$ cat config.mk
export PLATFORM = asap7
export DESIGN_NAME = wb_commit_unit
export DESIGN_NICKNAME = d
export VERILOG_FILES = /design/src/rtl/wb_commit_pkg.sv /design/src/rtl/wb_ll_fifo.sv /design/src/rtl/wb_commit_unit.sv
export SDC_FILE = /design/constraint.sdc
export NUM_CORES = 1
export LEC_CHECK = 0
export BUFFER_PORTS_ARGS = -buffer_cell BUFx2_ASAP7_75t_R
export CORE_MARGIN = 0.5
export CORE_UTILIZATION = 50
export CORNER = TC
export DETAILED_ROUTE_END_ITERATION = 10
export PLACE_DENSITY = 0.8
export SLEW_MARGIN = 0
export SYNTH_ARGS = -nofsm -noshare
export SYNTH_HDL_FRONTEND = slang
export SYNTH_SLANG_ARGS = --single-unit
export TNS_END_PERCENT = 5
$ cat constraint.sdc
# times in ps, capacitances in fF
create_clock -name clk -period 250 [get_ports clk]
set_input_delay 12.5 -clock clk [delete_from_list [all_inputs] [get_ports clk]]
set_output_delay 12.5 -clock clk [all_outputs]
set_load 1 [all_outputs]
$ cat src/rtl/wb_commit_pkg.sv
// wb_commit_pkg: shared types for the register-file write-commit unit.
//   REG_ADDR_W / NUM_REGS : integer register file geometry
//   XLEN                  : data width carried by commit_t
//   commit_t              : one pending write (destination + data)
//   scoreboard_t          : one pending bit per architectural register
package wb_commit_pkg;

  localparam int REG_ADDR_W = 5;
  localparam int NUM_REGS   = 32;
  localparam int XLEN       = 32;

  typedef struct packed {
    logic [REG_ADDR_W-1:0] rd;
    logic [XLEN-1:0]       data;
  } commit_t;

  typedef logic [NUM_REGS-1:0] scoreboard_t;

endpackage

$ cat src/rtl/wb_ll_fifo.sv
// wb_ll_fifo: synchronous FIFO of commit_t entries for long-latency results.
// Ports:
//   clk, rst_n            : clock, async active-low reset (pointers/count only)
//   push_i, push_data_i   : write request and entry (ignored while full)
//   pop_i, pop_data_o     : read request (ignored while empty) and head entry
//   count_o, full_o, empty_o : occupancy status
// Push and pop may occur in the same cycle; full/empty reflect the registered
// count, so a push is refused while full even if a pop happens that cycle.
// DEPTH must be a power of two so pointers wrap naturally.
module wb_ll_fifo
  import wb_commit_pkg::*;
#(
  parameter int DEPTH = 2
) (
  input  logic                   clk,
  input  logic                   rst_n,
  input  logic                   push_i,
  input  commit_t                push_data_i,
  input  logic                   pop_i,
  output commit_t                pop_data_o,
  output logic [$clog2(DEPTH):0] count_o,
  output logic                   full_o,
  output logic                   empty_o
);

  localparam int PTR_W = $clog2(DEPTH);
  localparam int CNT_W = PTR_W + 1;

  commit_t          mem_q [DEPTH];
  logic [PTR_W-1:0] wr_ptr_q, rd_ptr_q;
  logic [CNT_W-1:0] count_q;
  logic             do_push, do_pop;

  assign full_o     = (count_q == CNT_W'(DEPTH));
  assign empty_o    = (count_q == '0);
  assign count_o    = count_q;
  assign pop_data_o = mem_q[rd_ptr_q];
  assign do_push    = push_i && !full_o;
  assign do_pop     = pop_i && !empty_o;

  always_ff @(posedge clk or negedge rst_n) begin
    if (!rst_n) begin
      wr_ptr_q <= '0;
      rd_ptr_q <= '0;
      count_q  <= '0;
    end else begin
      if (do_push) wr_ptr_q <= wr_ptr_q + PTR_W'(1);
      if (do_pop)  rd_ptr_q <= rd_ptr_q + PTR_W'(1);
      if (do_push && !do_pop)      count_q <= count_q + CNT_W'(1);
      else if (do_pop && !do_push) count_q <= count_q - CNT_W'(1);
    end
  end

  // Storage needs no reset: entries are only read when count says valid.
  always_ff @(posedge clk) begin
    if (do_push) mem_q[wr_ptr_q] <= push_data_i;
  end

endmodule

$ cat src/rtl/wb_commit_unit.sv
// wb_commit_unit: sole driver of the integer register file write port.
// Merges in-order WB results (never stalled) with buffered long-latency
// results, tracks pending long-latency destinations and stalls ID on hazards.
// Ports:
//   clk, rst_n                        : clock, async active-low reset
//   wb_valid/wb_rd_addr/wb_rd_data    : pipeline WB result (always accepted)
//   ll_issue_valid/ll_issue_rd        : long-latency issue, marks rd pending
//   ll_resp_valid/ready/rd/data       : long-latency result handshake
//   id_rs1_addr/id_rs2_addr/id_rd_addr: ID-stage register addresses
//   stall_id                          : hold ID (RAW/WAW on pending register)
//   reg_write/rd_addr/rd_data         : registered register file write port
// Optional build macro WB_COMMIT_FWD_EN adds id_rs{1,2}_fwd(_data) bypass
// outputs for the write in flight and drops that term from stall_id.
// XLEN must equal wb_commit_pkg::XLEN (the FIFO entry type is built from it).
// When no write is committed, rd_addr/rd_data are driven to zero.
module wb_commit_unit #(
  parameter int LL_DEPTH = 2,
  parameter int XLEN     = 32
) (
  input  logic            clk,
  input  logic            rst_n,
  input  logic            wb_valid,
  input  logic [4:0]      wb_rd_addr,
  input  logic [XLEN-1:0] wb_rd_data,
  input  logic            ll_issue_valid,
  input  logic [4:0]      ll_issue_rd,
  input  logic            ll_resp_valid,
  output logic            ll_resp_ready,
  input  logic [4:0]      ll_resp_rd,
  input  logic [XLEN-1:0] ll_resp_data,
  input  logic [4:0]      id_rs1_addr,
  input  logic [4:0]      id_rs2_addr,
  input  logic [4:0]      id_rd_addr,
  output logic            stall_id,
  output logic            reg_write,
  output logic [4:0]      rd_addr,
  output logic [XLEN-1:0] rd_data
`ifdef WB_COMMIT_FWD_EN
  ,
  output logic            id_rs1_fwd,
  output logic            id_rs2_fwd,
  output logic [XLEN-1:0] id_rs1_fwd_data,
  output logic [XLEN-1:0] id_rs2_fwd_data
`endif
);

  import wb_commit_pkg::commit_t;
  import wb_commit_pkg::scoreboard_t;

  localparam int CNT_W = $clog2(LL_DEPTH) + 1;

  commit_t          head, push_entry, sel;
  logic [CNT_W-1:0] ll_count;
  logic             ll_full, ll_empty, ll_push, ll_pop;
  scoreboard_t      pend_q, pend_d;
  logic             reg_write_q, reg_write_d;
  logic [4:0]       rd_addr_q, rd_addr_d;
  logic [XLEN-1:0]  rd_data_q, rd_data_d;
  logic             pend_hit;

  // Ready comes from the registered count, so a full FIFO refuses a push even
  // in a cycle where it also pops.
  assign ll_resp_ready   = (ll_count < CNT_W'(LL_DEPTH));
  assign ll_push         = ll_resp_valid && ll_resp_ready;
  assign ll_pop          = !wb_valid && !ll_empty;
  assign push_entry.rd   = ll_resp_rd;
  assign push_entry.data = ll_resp_data;

  wb_ll_fifo #(.DEPTH(LL_DEPTH)) u_ll_fifo (
    .clk         (clk),
    .rst_n       (rst_n),
    .push_i      (ll_push),
    .push_data_i (push_entry),
    .pop_i       (ll_pop),
    .pop_data_o  (head),
    .count_o     (ll_count),
    .full_o      (ll_full),
    .empty_o     (ll_empty)
  );

  always_comb begin
    sel = head;
    if (wb_valid) begin
      sel.rd   = wb_rd_addr;
      sel.data = wb_rd_data;
    end
    // x0 commits still consume the FIFO entry but never reach the reg file.
    reg_write_d = (wb_valid || !ll_empty) && (sel.rd != '0);
    rd_addr_d   = reg_write_d ? sel.rd : '0;
    rd_data_d   = reg_write_d ? sel.data : '0;

    // Issue is applied after the pop clear so a same-cycle set wins.
    pend_d = pend_q;
    if (ll_pop)         pend_d[head.rd]     = 1'b0;
    if (ll_issue_valid) pend_d[ll_issue_rd] = 1'b1;
    pend_d[0] = 1'b0;
  end

  always_ff @(posedge clk or negedge rst_n) begin
    if (!rst_n) begin
      reg_write_q <= 1'b0;
      rd_addr_q   <= '0;
      rd_data_q   <= '0;
      pend_q      <= '0;
    end else begin
      reg_write_q <= reg_write_d;
      rd_addr_q   <= rd_addr_d;
      rd_data_q   <= rd_data_d;
      pend_q      <= pend_d;
    end
  end

  assign reg_write = reg_write_q;
  assign rd_addr   = rd_addr_q;
  assign rd_data   = rd_data_q;

  assign pend_hit = pend_q[id_rs1_addr] | pend_q[id_rs2_addr] | pend_q[id_rd_addr];

  // The pending bit drops one cycle before the reg file holds the value; the
  // write in flight is either bypassed or covered by one extra stall cycle.
  // reg_write_q implies rd_addr_q != 0, so x0 sources never match.
`ifdef WB_COMMIT_FWD_EN
  assign stall_id        = pend_hit;
  assign id_rs1_fwd      = reg_write_q && (rd_addr_q == id_rs1_addr);
  assign id_rs2_fwd      = reg_write_q && (rd_addr_q == id_rs2_addr);
  assign id_rs1_fwd_data = rd_data_q;
  assign id_rs2_fwd_data = rd_data_q;
`else
  assign stall_id = pend_hit |
                    (reg_write_q && ((rd_addr_q == id_rs1_addr) || (rd_addr_q == id_rs2_addr)));
`endif

endmodule
$ cat asap7_excerpts/config.mk
# Excerpt of asap7/config.mk
# The design's config.mk overrides what is set with ?=.
export DONT_USE_CELLS          = *x1p*_ASAP7* *xp*_ASAP7*
export DONT_USE_CELLS          += SDF* ICG*
export IO_PLACER_H             ?= M4
export IO_PLACER_V             ?= M5
export PLACE_DENSITY ?= 0.60
export MIN_ROUTING_LAYER       ?= M2
export MIN_CLK_ROUTING_LAYER   ?= M4
export MAX_ROUTING_LAYER       ?= M7
$ cat asap7_excerpts/tech.lef
# Excerpt of asap7/lef/asap7_tech_1x_201209.lef
LAYER M1
  TYPE ROUTING ;
  DIRECTION VERTICAL ;
  PITCH 0.036 ;
  WIDTH 0.018 ;
END M1
LAYER M2
  TYPE ROUTING ;
  DIRECTION HORIZONTAL ;
  WIDTH 0.018 ;
  PITCH 0.045 0.036 ;
END M2
LAYER M3
  TYPE ROUTING ;
  DIRECTION VERTICAL ;
  PITCH 0.036 ;
  WIDTH 0.018 ;
END M3
LAYER M4
  TYPE ROUTING ;
  DIRECTION HORIZONTAL ;
  PITCH 0.048 ;
  WIDTH 0.024 ;
END M4
LAYER M5
  TYPE ROUTING ;
  DIRECTION VERTICAL ;
  PITCH 0.048 ;
  WIDTH 0.024 ;
END M5
LAYER M6
  TYPE ROUTING ;
  DIRECTION HORIZONTAL ;
  PITCH 0.064 ;
  WIDTH 0.032 ;
END M6
LAYER M7
  TYPE ROUTING ;
  DIRECTION VERTICAL ;
  PITCH 0.064 ;
  WIDTH 0.032 ;
  TYPE ROUTING ;
  DIRECTION VERTICAL ;
END M7
# Excerpt of asap7/lef/asap7sc7p5t_28_R_1x_220121a.lef
SITE asap7sc7p5t
  CLASS CORE ;
  SIZE 0.054 BY 0.270 ;
END asap7sc7p5t
$ cat asap7_excerpts/setRC.tcl
# Excerpt of asap7/setRC.tcl
# Resistance in kohm and capacitance in fF, per um of wire. Final timing uses extracted values instead.
set_layer_rc -layer M2 -resistance 4.62311E-02 -capacitance 1.84542E-01
set_layer_rc -layer M3 -resistance 3.63251E-02 -capacitance 1.53955E-01
set_layer_rc -layer M4 -resistance 2.03083E-02 -capacitance 1.89434E-01
set_layer_rc -layer M5 -resistance 1.93005E-02 -capacitance 1.71593E-01
set_layer_rc -layer M6 -resistance 1.18619E-02 -capacitance 1.76146E-01
set_layer_rc -layer M7 -resistance 1.25311E-02 -capacitance 1.47030E-01
set_wire_rc -signal -resistance 3.23151E-02 -capacitance 1.73323E-01
set_wire_rc -clock -resistance 5.13971E-02 -capacitance 1.44549E-01
$ cat asap7_excerpts/cells.lib
/* Excerpt of the cell library that the flow read, with its values unchanged. It holds, for a
   selection of cell families, the type with the most instances after synthesis (run 1). Some cells
   of the worst setup path after synthesis (run 1) are included. Delay tables are given for some
   arcs of that path. The other tables are samples, cut to their first index points. Units and
   nominal conditions, the same in each file, are given once. Other cells, attributes and tables are
   omitted. */
/* asap7/lib/NLDM/asap7sc7p5t_AO_RVT_TT_nldm_211120.lib.gz */
library (asap7sc7p5t_AO_RVT_TT_nldm_211120) {
  delay_model : table_lookup;
  capacitive_load_unit (1,ff);
  leakage_power_unit : "1pW";
  time_unit : "1ps";
  voltage_unit : "1V";
  input_threshold_pct_fall : 50;
  input_threshold_pct_rise : 50;
  nom_temperature : 25;
  nom_voltage : 0.7;
  output_threshold_pct_fall : 50;
  output_threshold_pct_rise : 50;
  slew_lower_threshold_pct_fall : 10;
  slew_lower_threshold_pct_rise : 10;
  slew_upper_threshold_pct_fall : 90;
  slew_upper_threshold_pct_rise : 90;
  operating_conditions (PVT_0P7V_25C) {
    process : 1;
    temperature : 25;
    voltage : 0.7;
  }
  lu_table_template (delay_template_7x7_x1) {
    variable_1 : input_net_transition;
    variable_2 : total_output_net_capacitance;
  }
  power_lut_template (power_template_7x7_x1) {
    variable_1 : input_transition_time;
    variable_2 : total_output_net_capacitance;
  }
  cell (AO21x1_ASAP7_75t_R) {
    area : 0.08748;
    leakage_power () {
      value : 121.333;
    }
    pin (Y) {
      direction : output;
      function : "(A1 * A2) + (B)";
      timing () {
        related_pin : "A1";
        timing_sense : positive_unate;
        timing_type : combinational;
        cell_fall (delay_template_7x7_x1) {
          index_1 ("5, 10, 20, 40, 80, 160, 320");
          index_2 ("0.72, 1.44, 2.88, 5.76, 11.52, 23.04, 46.08");
          values ( \
            "19.7031, 22.7409, 27.9998, 37.6705, 56.4655, 93.8288, 168.438", \
            "21.1685, 24.2102, 29.479, 39.152, 57.9507, 95.3155, 169.927", \
            "24.4273, 27.4572, 32.7291, 42.4191, 61.2048, 98.5724, 173.187", \
            "29.9196, 33.0527, 38.3962, 48.1216, 66.9248, 104.294, 178.916", \
            "37.4254, 40.6912, 46.1233, 55.9614, 74.99, 112.415, 187.007", \
            "47.9508, 51.4268, 57.055, 66.9553, 86.0345, 123.617, 198.318", \
            "62.997, 66.9094, 72.9047, 83.1086, 101.932, 139.464, 214.216" \
          );
        }
      }
      internal_power () {
        related_pin : "B";
        when : "(!A1 * !A2)";
        rise_power (power_template_7x7_x1) {
          index_1 ("5, 10, 20");
          index_2 ("0.72, 1.44, 2.88");
          values ( \
            "0.101072, 0.105126, 0.108445", \
            "0.096912, 0.100737, 0.104178", \
            "0.092836, 0.0960597, 0.100402" \
          );
        }
      }
    }
    pin (A1) {
      direction : input;
      capacitance : 0.556025;
    }
    pin (A2) {
      direction : input;
      capacitance : 0.57002;
    }
    pin (B) {
      direction : input;
      capacitance : 0.570737;
    }
  }
}
/* asap7/lib/NLDM/asap7sc7p5t_INVBUF_RVT_TT_nldm_220122.lib.gz */
library (asap7sc7p5t_INVBUF_RVT_TT_nldm_211120) {
  lu_table_template (delay_template_7x7_x1) {
    variable_1 : input_net_transition;
    variable_2 : total_output_net_capacitance;
  }
  cell (BUFx2_ASAP7_75t_R) {
    area : 0.0729;
    pin (Y) {
      direction : output;
      function : "A";
      timing () {
        related_pin : "A";
        timing_sense : positive_unate;
        timing_type : combinational;
        cell_fall (delay_template_7x7_x1) {
          index_1 ("5, 10, 20, 40, 80, 160, 320");
          index_2 ("1.44, 2.88, 5.76, 11.52, 23.04, 46.08, 92.16");
          values ( \
            "18.469, 21.5177, 26.7805, 36.4587, 55.2937, 92.8053, 167.651", \
            "20.1543, 23.2247, 28.4881, 38.1668, 57.0363, 94.5265, 169.396", \
            "23.8343, 26.8191, 32.0155, 41.7962, 60.6564, 98.2173, 173.081", \
            "30.2713, 33.4216, 38.7057, 48.4234, 67.1997, 104.667, 179.54", \
            "39.1506, 42.5447, 48.1008, 57.9234, 76.8625, 114.324, 189.127", \
            "51.4428, 55.2048, 61.1634, 71.2342, 90.1515, 127.804, 202.553", \
            "67.8243, 72.1925, 78.8022, 89.4095, 108.375, 145.638, 220.33" \
          );
        }
      }
    }
    pin (A) {
      direction : input;
      capacitance : 0.534279;
    }
  }
  cell (INVx1_ASAP7_75t_R) {
    area : 0.04374;
    leakage_power () {
      value : 51.1588;
    }
    pin (Y) {
      direction : output;
      function : "!A";
    }
    pin (A) {
      direction : input;
      capacitance : 0.619928;
    }
  }
  cell (INVx2_ASAP7_75t_R) {
    area : 0.05832;
    pin (Y) {
      direction : output;
      function : "!A";
      timing () {
        related_pin : "A";
        timing_sense : negative_unate;
        timing_type : combinational;
        cell_rise (delay_template_7x7_x1) {
          index_1 ("5, 10, 20, 40, 80, 160, 320");
          index_2 ("1.44, 2.88, 5.76, 11.52, 23.04, 46.08, 92.16");
          values ( \
            "6.49347, 9.41474, 15.2047, 26.5584, 49.3146, 94.8683, 185.85", \
            "8.27935, 11.1874, 16.9408, 28.3718, 51.0889, 96.5722, 187.521", \
            "11.0707, 14.8192, 20.7805, 32.1129, 54.7735, 100.292, 191.147", \
            "14.8689, 20.0835, 27.8112, 39.6002, 62.1793, 107.58, 198.812", \
            "20.0249, 27.2426, 38.1003, 53.869, 77.4781, 122.866, 213.88", \
            "27.0267, 36.9854, 52.263, 74.0819, 105.708, 153.744, 243.782", \
            "36.7686, 50.5268, 71.2707, 101.886, 145.512, 209.626, 305.512" \
          );
        }
      }
    }
    pin (A) {
      direction : input;
      capacitance : 1.19281;
    }
  }
}
/* asap7/lib/NLDM/asap7sc7p5t_SEQ_RVT_TT_nldm_220123.lib */
library (asap7sc7p5t_SEQ_RVT_TT_nldm_220123) {
  power_lut_template (passive_power_template_7x1) {
    variable_1 : input_transition_time;
  }
  cell (DFFHQNx1_ASAP7_75t_R) {
    area : 0.2916;
    leakage_power () {
      value : 229.737;
    }
    pin (QN) {
      direction : output;
      function : "IQN";
    }
    pin (CLK) {
      direction : input;
      capacitance : 0.474736;
      internal_power () {
        when : "(!D * !QN)";
        fall_power (passive_power_template_7x1) {
          index_1 ("5, 10, 20");
          values ( \
            "0.573837, 0.570405, 0.564506" \
          );
        }
      }
    }
    pin (D) {
      direction : input;
      capacitance : 0.558822;
    }
    ff (IQN,IQNN) {
      clocked_on : "CLK";
      next_state : "!D";
    }
  }
}
/* asap7/lib/NLDM/asap7sc7p5t_SIMPLE_RVT_TT_nldm_211120.lib.gz */
library (asap7sc7p5t_SIMPLE_RVT_TT_nldm_211120) {
  cell (NAND2x1_ASAP7_75t_R) {
    area : 0.08748;
    leakage_power () {
      value : 91.2355;
    }
    pin (Y) {
      direction : output;
      function : "(!A) + (!B)";
    }
    pin (A) {
      direction : input;
      capacitance : 0.990183;
    }
    pin (B) {
      direction : input;
      capacitance : 0.990331;
    }
  }
}
=== Use of the excerpt's cells after synthesis (run 1) ===
{| class="wikitable"
|+ Instances and area
! cell !! count !! area (um2)
|-
| AO21x1 || 150 || 13.122
|-
| INVx1 || 113 || 4.943
|-
| NAND2x1 || 83 || 7.261
|-
| DFFHQNx1 || 74 || 21.578
|-
| BUFx2 || 44 || 3.208
|-
| INVx2 || 2 || 0.117
|-
| other types (23) || 406 || 61.805
|-
| all cells || 872 || 112.033
|}

=== Slew, load and delay along the worst setup path after synthesis (run 1) ===
OpenSTA, ideal clock, no wires.

* Path type: register to register
* Launch clock arrival: 0.0 ps

{| class="wikitable"
|+ Arcs
! cell !! arc !! transitions !! input slew (ps) !! fanout !! load (fF) !! cell delay (ps)
|-
| DFFASRHQNx1 || CLK to QN || rise to fall || 0.0 || 1 || 0.63 || 49.9
|-
| BUFx3 || A to Y || fall to fall || 20.4 || 8 || 4.84 || 26.9
|-
| INVx2 || A to Y || fall to rise || 15.6 || 9 || 7.10 || 21.7
|-
| AOI21x1 || A2 to Y || rise to fall || 33.4 || 6 || 3.17 || 21.3
|-
| OR5x1 || C to Y || fall to fall || 29.8 || 1 || 0.55 || 47.0
|-
| AO21x1 || A1 to Y || fall to fall || 14.9 || 7 || 3.58 || 33.4
|-
| BUFx2 || A to Y || fall to fall || 28.2 || 10 || 4.70 || 32.8
|-
| AND2x2 || A to Y || fall to fall || 20.6 || 1 || 0.56 || 23.7
|}

* Arrival: 256.7 ps
* Data required time: 242.0 ps
* Slack: -14.8 ps

==> results of run 1 <==
## stage by stage
| step | setup TNS (ps) | std cells |
|---|---|---|
| floorplan | -26.16 | 944 |
| global placement | -447.2 | 1201 |
| detailed placement | -437.1 | 1201 |
| CTS | -437.2 | 1487 |
| global route | -1060 | 1529 |
| finish | -768.7 | 1529 |
## final cells by class
type,instances,area (um^2)
Fill cell,942,62.42
Multi-Input combinational cell,556,54.11
Sequential cell,147,49.25
Timing Repair Buffer,495,38.48
Inverter,116,5.205
Clock buffer,27,5.045
Tap cell,110,3.208
Tie cell,73,3.193
Clock inverter,5,0.4228
## cells in the mapped netlist (all sizes together)
cell / n
OR2: 2
AO21: 150
AND3: 20
AND5: 2
AO221: 1
AND4: 6
XNOR2: 2
OA222: 2
AO22: 2
OA21: 18
AND2: 43
NOR2: 73
OAI21: 32
BUF: 52
TIEHI: 1
AOI21: 5
OA211: 71
XOR2: 11
INV: 116
NAND2: 83
OR4: 6
OR5: 1
DFFASRHQN: 73
OR3: 26
DFFHQN: 74
## how the worst min path moves through the flow
stage / slack, ps / depth (start not counted) / from / to
floorplan: -9 / 0 / rst_n / pend_q[10]
global placement: 38 / 2 / wb_rd_addr[3] / rd_addr[3]
detailed placement: 38 / 2 / wb_rd_addr[3] / rd_addr[3]
CTS: -23 / 3 / ll_issue_rd[3] / pend_q[6]
global route: -1 / 5 / ll_resp_data[18] / u_ll_fifo.mem_q[1][18]
finish: 2 / 5 / ll_resp_data[18] / u_ll_fifo.mem_q[1][18]
## layer usage
| metal | up-vias | wire length, um |
|---|---|---|
| M1 | 3894 | - |
| M2 | 5527 | 917 |
| M3 | 812 | 1722 |
| M4 | 120 | 302 |
| M5 | 0 | 90 |
| M6 | 0 | 0 |
| M7 | - | 0 |
## what timing repair did
item / CTS / global route
gates cloned: 0 / 2
hold endpoints to repair: 218 / 70
setup buffers: 4 / 0
endpoints found under the setup margin: 65 / 79
pin swaps: 7 / 13
hold buffers: 250 / 40
## tightest hold or removal path, delay by kind of cell
kind	cells	cell delay [ps]
buffers and inverters	4	68
AOI/OAI and AO/OA	1	20
## power breakdown
group / total, uW / leakage [uW] / switching [uW] / internal, uW
clock network: 695 / 0.00784 / 279 / 416
registers: 1520 / 0.0302 / 259 / 1260
logic: 2000 / 0.0859 / 906 / 1090
## state kept, by name, indices dropped and copies added (netlist names)
name / cells
pend_q: 31
u_ll_fifo.count_o: 2
u_ll_fifo.wr_ptr_q: 1
rd_data: 32
rd_addr: 5
u_ll_fifo.rd_ptr_q: 1
u_ll_fifo.mem_q: 74
reg_write: 1
## cell families after synthesis
logic type	after synthesis
compound gates	281
xor+xnor	13
flops	147
other cells	1
simple gates	262
buf+inv	168
==> flow_summary.json, run 1 <==
{
  "synth-simple-area-share_pct": 20.69,
  "synth-seq-cells": 147,
  "dp_hpwl_um": 1658,
  "cp.depth": 7,
  "use_m4_pct": 3.347,
  "hold_viol_final": 0,
  "final_util_pct": 71.80,
  "critical-path-top-delay-family": "simple AND/OR/NAND/NOR gates",
  "grt_util_m3_pct": 31.36,
  "gp_congestion": 0.5631,
  "r2r_cells": 7,
  "drive_above_1_share_pct": 48.27,
  "slew_headroom_pct": 55.71,
  "vias_per_cell": 6.771,
  "core_um2": 221.3,
  "cts_root_buffer": "BUFx4",
  "top_usage_layer": "M3",
  "drtIter0Drc": 252,
  "slowest_delay_ps": 76,
  "synth_top_cell_area_share_pct": 24.70,
  "violations": "negative setup slack",
  "use_m2_pct": 27.04,
  "layout_common_cells": "429 x BUFx2, 149 x AO21x1, 112 x INVx1, 83 x NAND2x1, 74 x DFFHQNx1",
  "grt_pass1_wl_um": 4561,
  "hold_path_class": "input pin to register",
  "r2r-end": "rd_data[17]",
  "syn_area_per_cell_um2": 0.1285,
  "start_kind": "register",
  "cts_htree_levels": 4,
  "slowest_stage": "DFFASRHQNx1",
  "chipHeight_um": 15.97,
  "slew_violations": 0,
  "first_global_vias": 9740,
  "final_common_cell": "BUFx2",
  "dr_total_vias": 10350,
  "status": "finished with violations",
  "wl_per_cell_um": 1.984,
  "finalCriticalPeriod_ps": 362.7,
  "start_util_pct": 50.62,
  "nets": 1505,
  "setup_ws_ps": -112.7,
  "path_cells": "NAND2x1 -> OA211x2 -> OR3x1 -> AND4x1 -> OR4x1 -> OR4x1 -> BUFx3",
  "critPathCaptureType": "primary output",
  "synth_xor_area_share_pct": 1.861,
  "preCtsSetupSlack_ps": -27.24,
  "grt_overflow": 0,
  "row_count": 55,
  "synth.distinct_cells": 29,
  "crit_arrival_ps": 350,
  "rrSetupSlack_ps": -20,
  "critPathKind": "register to primary output",
  "totalWireLength_um": 3033,
  "diodes": 0,
  "critPathRequiredTime_ps": 238,
  "grt_use_total_pct": 13.50,
  "clkTransAtPathRegs_ps": 16,
  "dieArea_um2": 255.0,
  "clkSinkCount": 147,
  "dr.pass1.iters": 4,
  "synth_seq_area_share_pct": 43.96,
  "path_common_cell": "OR4x1",
  "hold_slack_ps": 2.343,
  "synth.top_cells.by_area": "DFFASRHQNx1 25%, DFFHQNx1 19%, AO21x1 12%",
  "cp_num_buf_inv": 1,
  "syn_inst": 872,
  "synth_compound_area_share_pct": 25.27,
  "rsz0062_at_grt": "yes",
  "drc": 0,
  "cts_buffers": 17,
  "leakage_uw": 0.1240,
  "setup_violations": 52,
  "grt_start_max_net_pins": 74,
  "clock_path_buffers": 2,
  "syn_area_um2": 112.0,
  "finish.instance_area_um2": 158.9,
  "yosysTopAreaCell": "DFFASRHQNx1",
  "yosys_warnings": 1,
  "cp_max_fo": 4,
  "area.growth.synth_to_final_pct": 41.84,
  "place_area_um2": 130.7,
  "antenna_left": 0,
  "skew_ps": 5.554,
  "io_buffers": 138,
  "insertion_delay_ps": 84,
  "maxCapViolations": 0,
  "post-route-period-util_pct": 145.1,
  "synthAdderAreaFrac_pct": 0,
  "vdd.ir_drop.worst_uv": 9138,
  "cellPowerDensity_nw_per_um2": 26540,
  "io_pins": 139,
  "timing.rr.start": "u_ll_fifo.rd_ptr_q",
  "die_w_um": 15.97,
  "cp-endpoint": "stall_id",
  "tightest_slew_ps": 141.7,
  "total_power_uw": 4218,
  "timing.critical_path.from": "pend_q[19]",
  "fmax_mhz": 2757,
  "cts_tree": "done",
  "synth_comb_area_leader": "compound AO/OA/AOI/OAI gates"
}
Power figures use the tool's default switching activity.
==> run 2: changes to the inputs <==
Settings changed: CTS_BUF_LIST set to BUFx8_ASAP7_75t_R.
==> flow_summary.json, run 2 (synthesis results as in run 1) <==
{
  "setup_violations": 37,
  "leakage_uw": 0.1103,
  "drc": 0,
  "cellPowerDensity_nw_per_um2": 26490,
  "diodes": 0,
  "maxCapViolations": 0,
  "post-route-period-util_pct": 137.4,
  "regMostFlops": "u_ll_fifo.mem_q",
  "grt_overflow": 0,
  "timing.rr.start": "u_ll_fifo.rd_ptr_q",
  "critPathRequiredTime_ps": 238,
  "clkTransAtPathRegs_ps": 16,
  "chipHeight_um": 15.97,
  "tightest_slew_ps": 163.6,
  "fmax_mhz": 2912,
  "drtIter0Drc": 246,
  "crit_arrival_ps": 331,
  "slew_headroom_pct": 48.86,
  "core_um2": 221.3,
  "wl_per_cell_um": 1.753,
  "clkSinkCount": 147,
  "grt_start_max_net_pins": 74,
  "critPathCaptureType": "primary output",
  "placed_cells": 1201,
  "dr.pass1.iters": 5,
  "antenna_left": 0,
  "cp_max_fo": 4,
  "hold_viol_final": 2,
  "clock_path_buffers": 2,
  "area.growth.synth_to_final_pct": 30.37,
  "grt_pass1_wl_um": 3918,
  "dieArea_um2": 255.0,
  "io_pins": 139,
  "rsz0062_at_grt": "yes",
  "violations": "negative hold slack, negative setup slack",
  "final_cells": 1371,
  "vias_per_cell": 6.629,
  "start_kind": "register",
  "drive_above_1_share_pct": 41.87,
  "first_global_vias": 8617,
  "layout_common_cells": "267 x BUFx2, 149 x AO21x1, 115 x INVx1, 83 x NAND2x1, 74 x DFFHQNx1",
  "vdd.ir_drop.worst_uv": 8407,
  "nets": 1347,
  "place_area_um2": 130.7,
  "die_w_um": 15.97,
  "gp_congestion": 0.5631,
  "regArea_um2": 49.25,
  "dr_total_vias": 9089,
  "hold_slack_ps": -2.556,
  "skew_ps": 6.715,
  "row_count": 55,
  "io_buffers": 138,
  "cts_htree_levels": 4,
  "final_common_cell": "BUFx2",
  "timing.critical_path.from": "pend_q[13]",
  "largest_reg_flops": 74,
  "cts_root_buffer": "BUFx8",
  "critPathKind": "register to primary output",
  "finish.instance_area_um2": 146.1,
  "setup_ws_ps": -93.38,
  "status": "finished with violations",
  "totalWireLength_um": 2403,
  "nFillCells": 1080,
  "cts_tree": "done",
  "insertion_delay_ps": 65,
  "hold_path_class": "input pin to asynchronous set/reset pin",
  "slew_violations": 0,
  "dp_hpwl_um": 1658,
  "cts_buffers": 17,
  "multi_input_area_um2": 54.16,
  "grt_use_total_pct": 11.42,
  "finalCriticalPeriod_ps": 343.4,
  "start_util_pct": 50.62
}
[run 2: cell types whose count changed in the layout (fill, tap and decap cells not counted), sizes merged]
| cell | previous run | this run |
|---|---|---|
| INV | 121 | 127 |
| BUF | 522 | 358 |
[run 2: final cells by class]
cell class / count / area share, %
multi-input cells: 556 / 37.08
flip-flops and latches: 147 / 33.72
repair buffers: 337 / 18.20
inverters: 116 / 3.564
clock buffers: 21 / 2.515
well taps: 110 / 2.196
tie cells: 73 / 2.186
clock inverters: 11 / 0.5390
[run 2: worst paths after layout]
kind | endpoint | slack (ps) | cells after the start
max | stall_id | -93 | 7
max in group asynchronous | rd_data[24] | 196 | 4
min reg2reg | u_ll_fifo.mem_q[1][0] | 68 | 2
min | pend_q[5] | -3 | 4
min in group clk | rd_data[28] | 0.7 | 4
max reg2reg | rd_data[2] | -24 | 7
[run 2: layer usage]
metal | part of all wire [%] | global-route usage (%) | up-vias | wire (um)
M1 | - | - | 3578 | -
M2 | 33 | 24.07 | 4842 | 802
M3 | 54 | 25.61 | 577 | 1308
M4 | 9.5 | 3.074 | 92 | 228
M5 | 2.6 | 2.462 | 0 | 63
M6 | 0 | 0 | 0 | 0
M7 | 0 | 0 | - | 0
[run 2: through the flow]
stage	setup slack, ps	hold WS (ps)	utilization, %	setup TNS (ps)	power (uW)
after global placement	-25.49	38.17	59.04	-447.2	3186
after CTS	-92.68	0.1171	65.63	-524.7	3833
after global routing	-100.9	0.04815	65.99	-1034	3998
final	-93.38	-2.556	65.99	-650.8	3870
after floorplan	-1.892	-8.663	-	-26.16	2826
after detailed placement	-27.24	38.38	59.04	-437.1	3208
[run 2: worst max-delay path, cell delays in order, from the launching register on]
cell,delay [ps]
DFFASRHQNx1,72
INVx1,15
OA211x2,33
OA21x2,24
OA211x2,31
OR4x1,36
OR4x1,38
BUFx3,19
[run 2: where the power goes]
part	internal, uW	switching, uW
logic	994	811
clock network	299	260
registers	1260	244
[run 2: what timing repair did]
item / in CTS / in global routing
gates resized for setup: 17 / 10
cloned: 1 / 2
hold buffers: 125 / 5
setup endpoints to repair: 60 / 58
pin swaps: 9 / 17
hold endpoints to repair: 205 / 5
setup buffers: 4 / 1
==> run 3: changes to the inputs <==
Settings changed: CORE_UTILIZATION 50 to 30, PLACE_DENSITY 0.8 to 0.55, SLEW_MARGIN 0 to not set.
==> flow_summary.json, run 3 (synthesis results as in run 1) <==
{
  "status": "finished with violations",
  "violations": "negative setup slack",
  "hold_path_class": "input pin to asynchronous set/reset pin",
  "diodes": 0,
  "cts_htree_levels": 4,
  "tightest_slew_ps": 158.2,
  "gp_congestion": 0.5527,
  "final_common_cell": "BUFx2",
  "area.growth.synth_to_final_pct": 36.06,
  "layout_common_cells": "319 x BUFx2, 149 x AO21x1, 112 x INVx1, 83 x NAND2x1, 74 x DFFHQNx1",
  "skew_ps": 8.649,
  "hold_slack_ps": 0.5229,
  "critPathRequiredTime_ps": 238,
  "clkTransAtPathRegs_ps": 17,
  "clkSinkCount": 147,
  "slew_headroom_pct": 50.55,
  "fmax_mhz": 2894,
  "io_buffers": 138,
  "antenna_left": 0,
  "vdd.ir_drop.worst_uv": 6574,
  "io_pins": 139,
  "drive_above_1_share_pct": 44.44,
  "clock_path_buffers": 2,
  "setup_ws_ps": -95.51,
  "first_global_vias": 8500,
  "chipHeight_um": 20.32,
  "crit_arrival_ps": 333,
  "die_w_um": 20.32,
  "cts_buffers": 17,
  "post-route-period-util_pct": 138.2,
  "grt_start_max_net_pins": 74,
  "largest_reg_flops": 74,
  "hold_viol_final": 0,
  "leakage_uw": 0.1158,
  "grt_overflow": 0,
  "setup_violations": 53,
  "slew_violations": 0,
  "insertion_delay_ps": 68,
  "dr.pass1.iters": 4,
  "cp_max_fo": 4,
  "dr_total_vias": 9124,
  "start_kind": "register",
  "rsz0062_at_grt": "yes",
  "dieArea_um2": 413.1,
  "cts_root_buffer": "BUFx8",
  "core_um2": 369.6,
  "vias_per_cell": 6.237,
  "regMostFlops": "u_ll_fifo.mem_q",
  "maxCapViolations": 0,
  "critPathCaptureType": "primary output",
  "critPathKind": "register to primary output",
  "final_util_pct": 41.25,
  "grt_use_total_pct": 7.754,
  "cellPowerDensity_nw_per_um2": 25670,
  "cts_tree": "done",
  "totalWireLength_um": 2615,
  "grt_pass1_wl_um": 4089,
  "dp_hpwl_um": 1910,
  "wl_per_cell_um": 1.787,
  "start_util_pct": 30.32,
  "finalCriticalPeriod_ps": 345.5,
  "drtIter0Drc": 147,
  "drc": 0,
  "nets": 1407,
  "row_count": 71
}
-- run 3: area by class of cell --
cell class	instances	area, um^2
clock inverters	14	1.706
clock buffers	18	3.149
tie cells	73	3.193
repair buffers	397	31.48
fillers	1883	217.1
well taps	142	4.141
flip-flops and latches	147	49.25
multi-input cells	556	54.31
inverters	116	5.205
-- run 3: critical path: stages (launching register included) --
cell,delay (ps)
DFFASRHQNx1,73
NAND2x1,12
OA211x2,36
OA21x2,24
OA211x2,31
OR4x1,35
OR4x1,39
BUFx3,19
-- run 3: path summary, 6_finish.rpt --
path / start / to / slack (ps) / cells past startpoint
max: pend_q[11] / stall_id / -96 / 7
min: rst_n / pend_q[9] / 0.5 / 4
max reg2reg: u_ll_fifo.rd_ptr_q / rd_data[9] / -16 / 7
min reg2reg: u_ll_fifo.mem_q[1][0] / u_ll_fifo.mem_q[1][0] / 68 / 2
max in group asynchronous: rst_n / rd_data[22] / 199 / 4
min in group clk: wb_rd_data[11] / rd_data[11] / 2 / 4
-- run 3: where the power goes --
group / internal, uW / total, uW / leakage (uW) / switching [uW]
Sequential: 1260 / 1510 / 0.0302 / 250
Clock: 273 / 564 / 0.00582 / 291
Combinational: 1030 / 1840 / 0.0798 / 810
Total: 2560 / 3910 / 0.116 / 1350
-- run 3: what timing repair did --
action,in CTS,in global routing
setup endpoints to repair,66,59
setup buffers,2,1
endpoints found under the hold margin,214,47
gates resized for setup,14,10
pin swaps,9,10
gates cloned,1,1
hold buffers,151,31
-- run 3: stage by stage --
step | cell area (um^2) | total power [uW] | setup slack (ps) | setup TNS [ps] | instances
floorplan | 115.3 | 2826 | -1.892 | -26.16 | 944
global placement | 132.9 | 3255 | -26.47 | -1122 | 1244
detailed placement | 132.9 | 3264 | -27.66 | -1273 | 1244
CTS | 149.5 | 3898 | -98.79 | -420.5 | 1430
global route | 152.4 | 4066 | -106.7 | -1202 | 1463
finish | 152.4 | 3913 | -95.51 | -644.7 | 1463
-- run 3: layer usage --
metal,routed length [um],up-vias,global-route usage (%)
M1,-,3698,-
M2,1084,4962,18.13
M3,1286,380,15.59
M4,171,84,2.014
M5,72,0,2.121
M6,0,0,0
M7,0,-,0
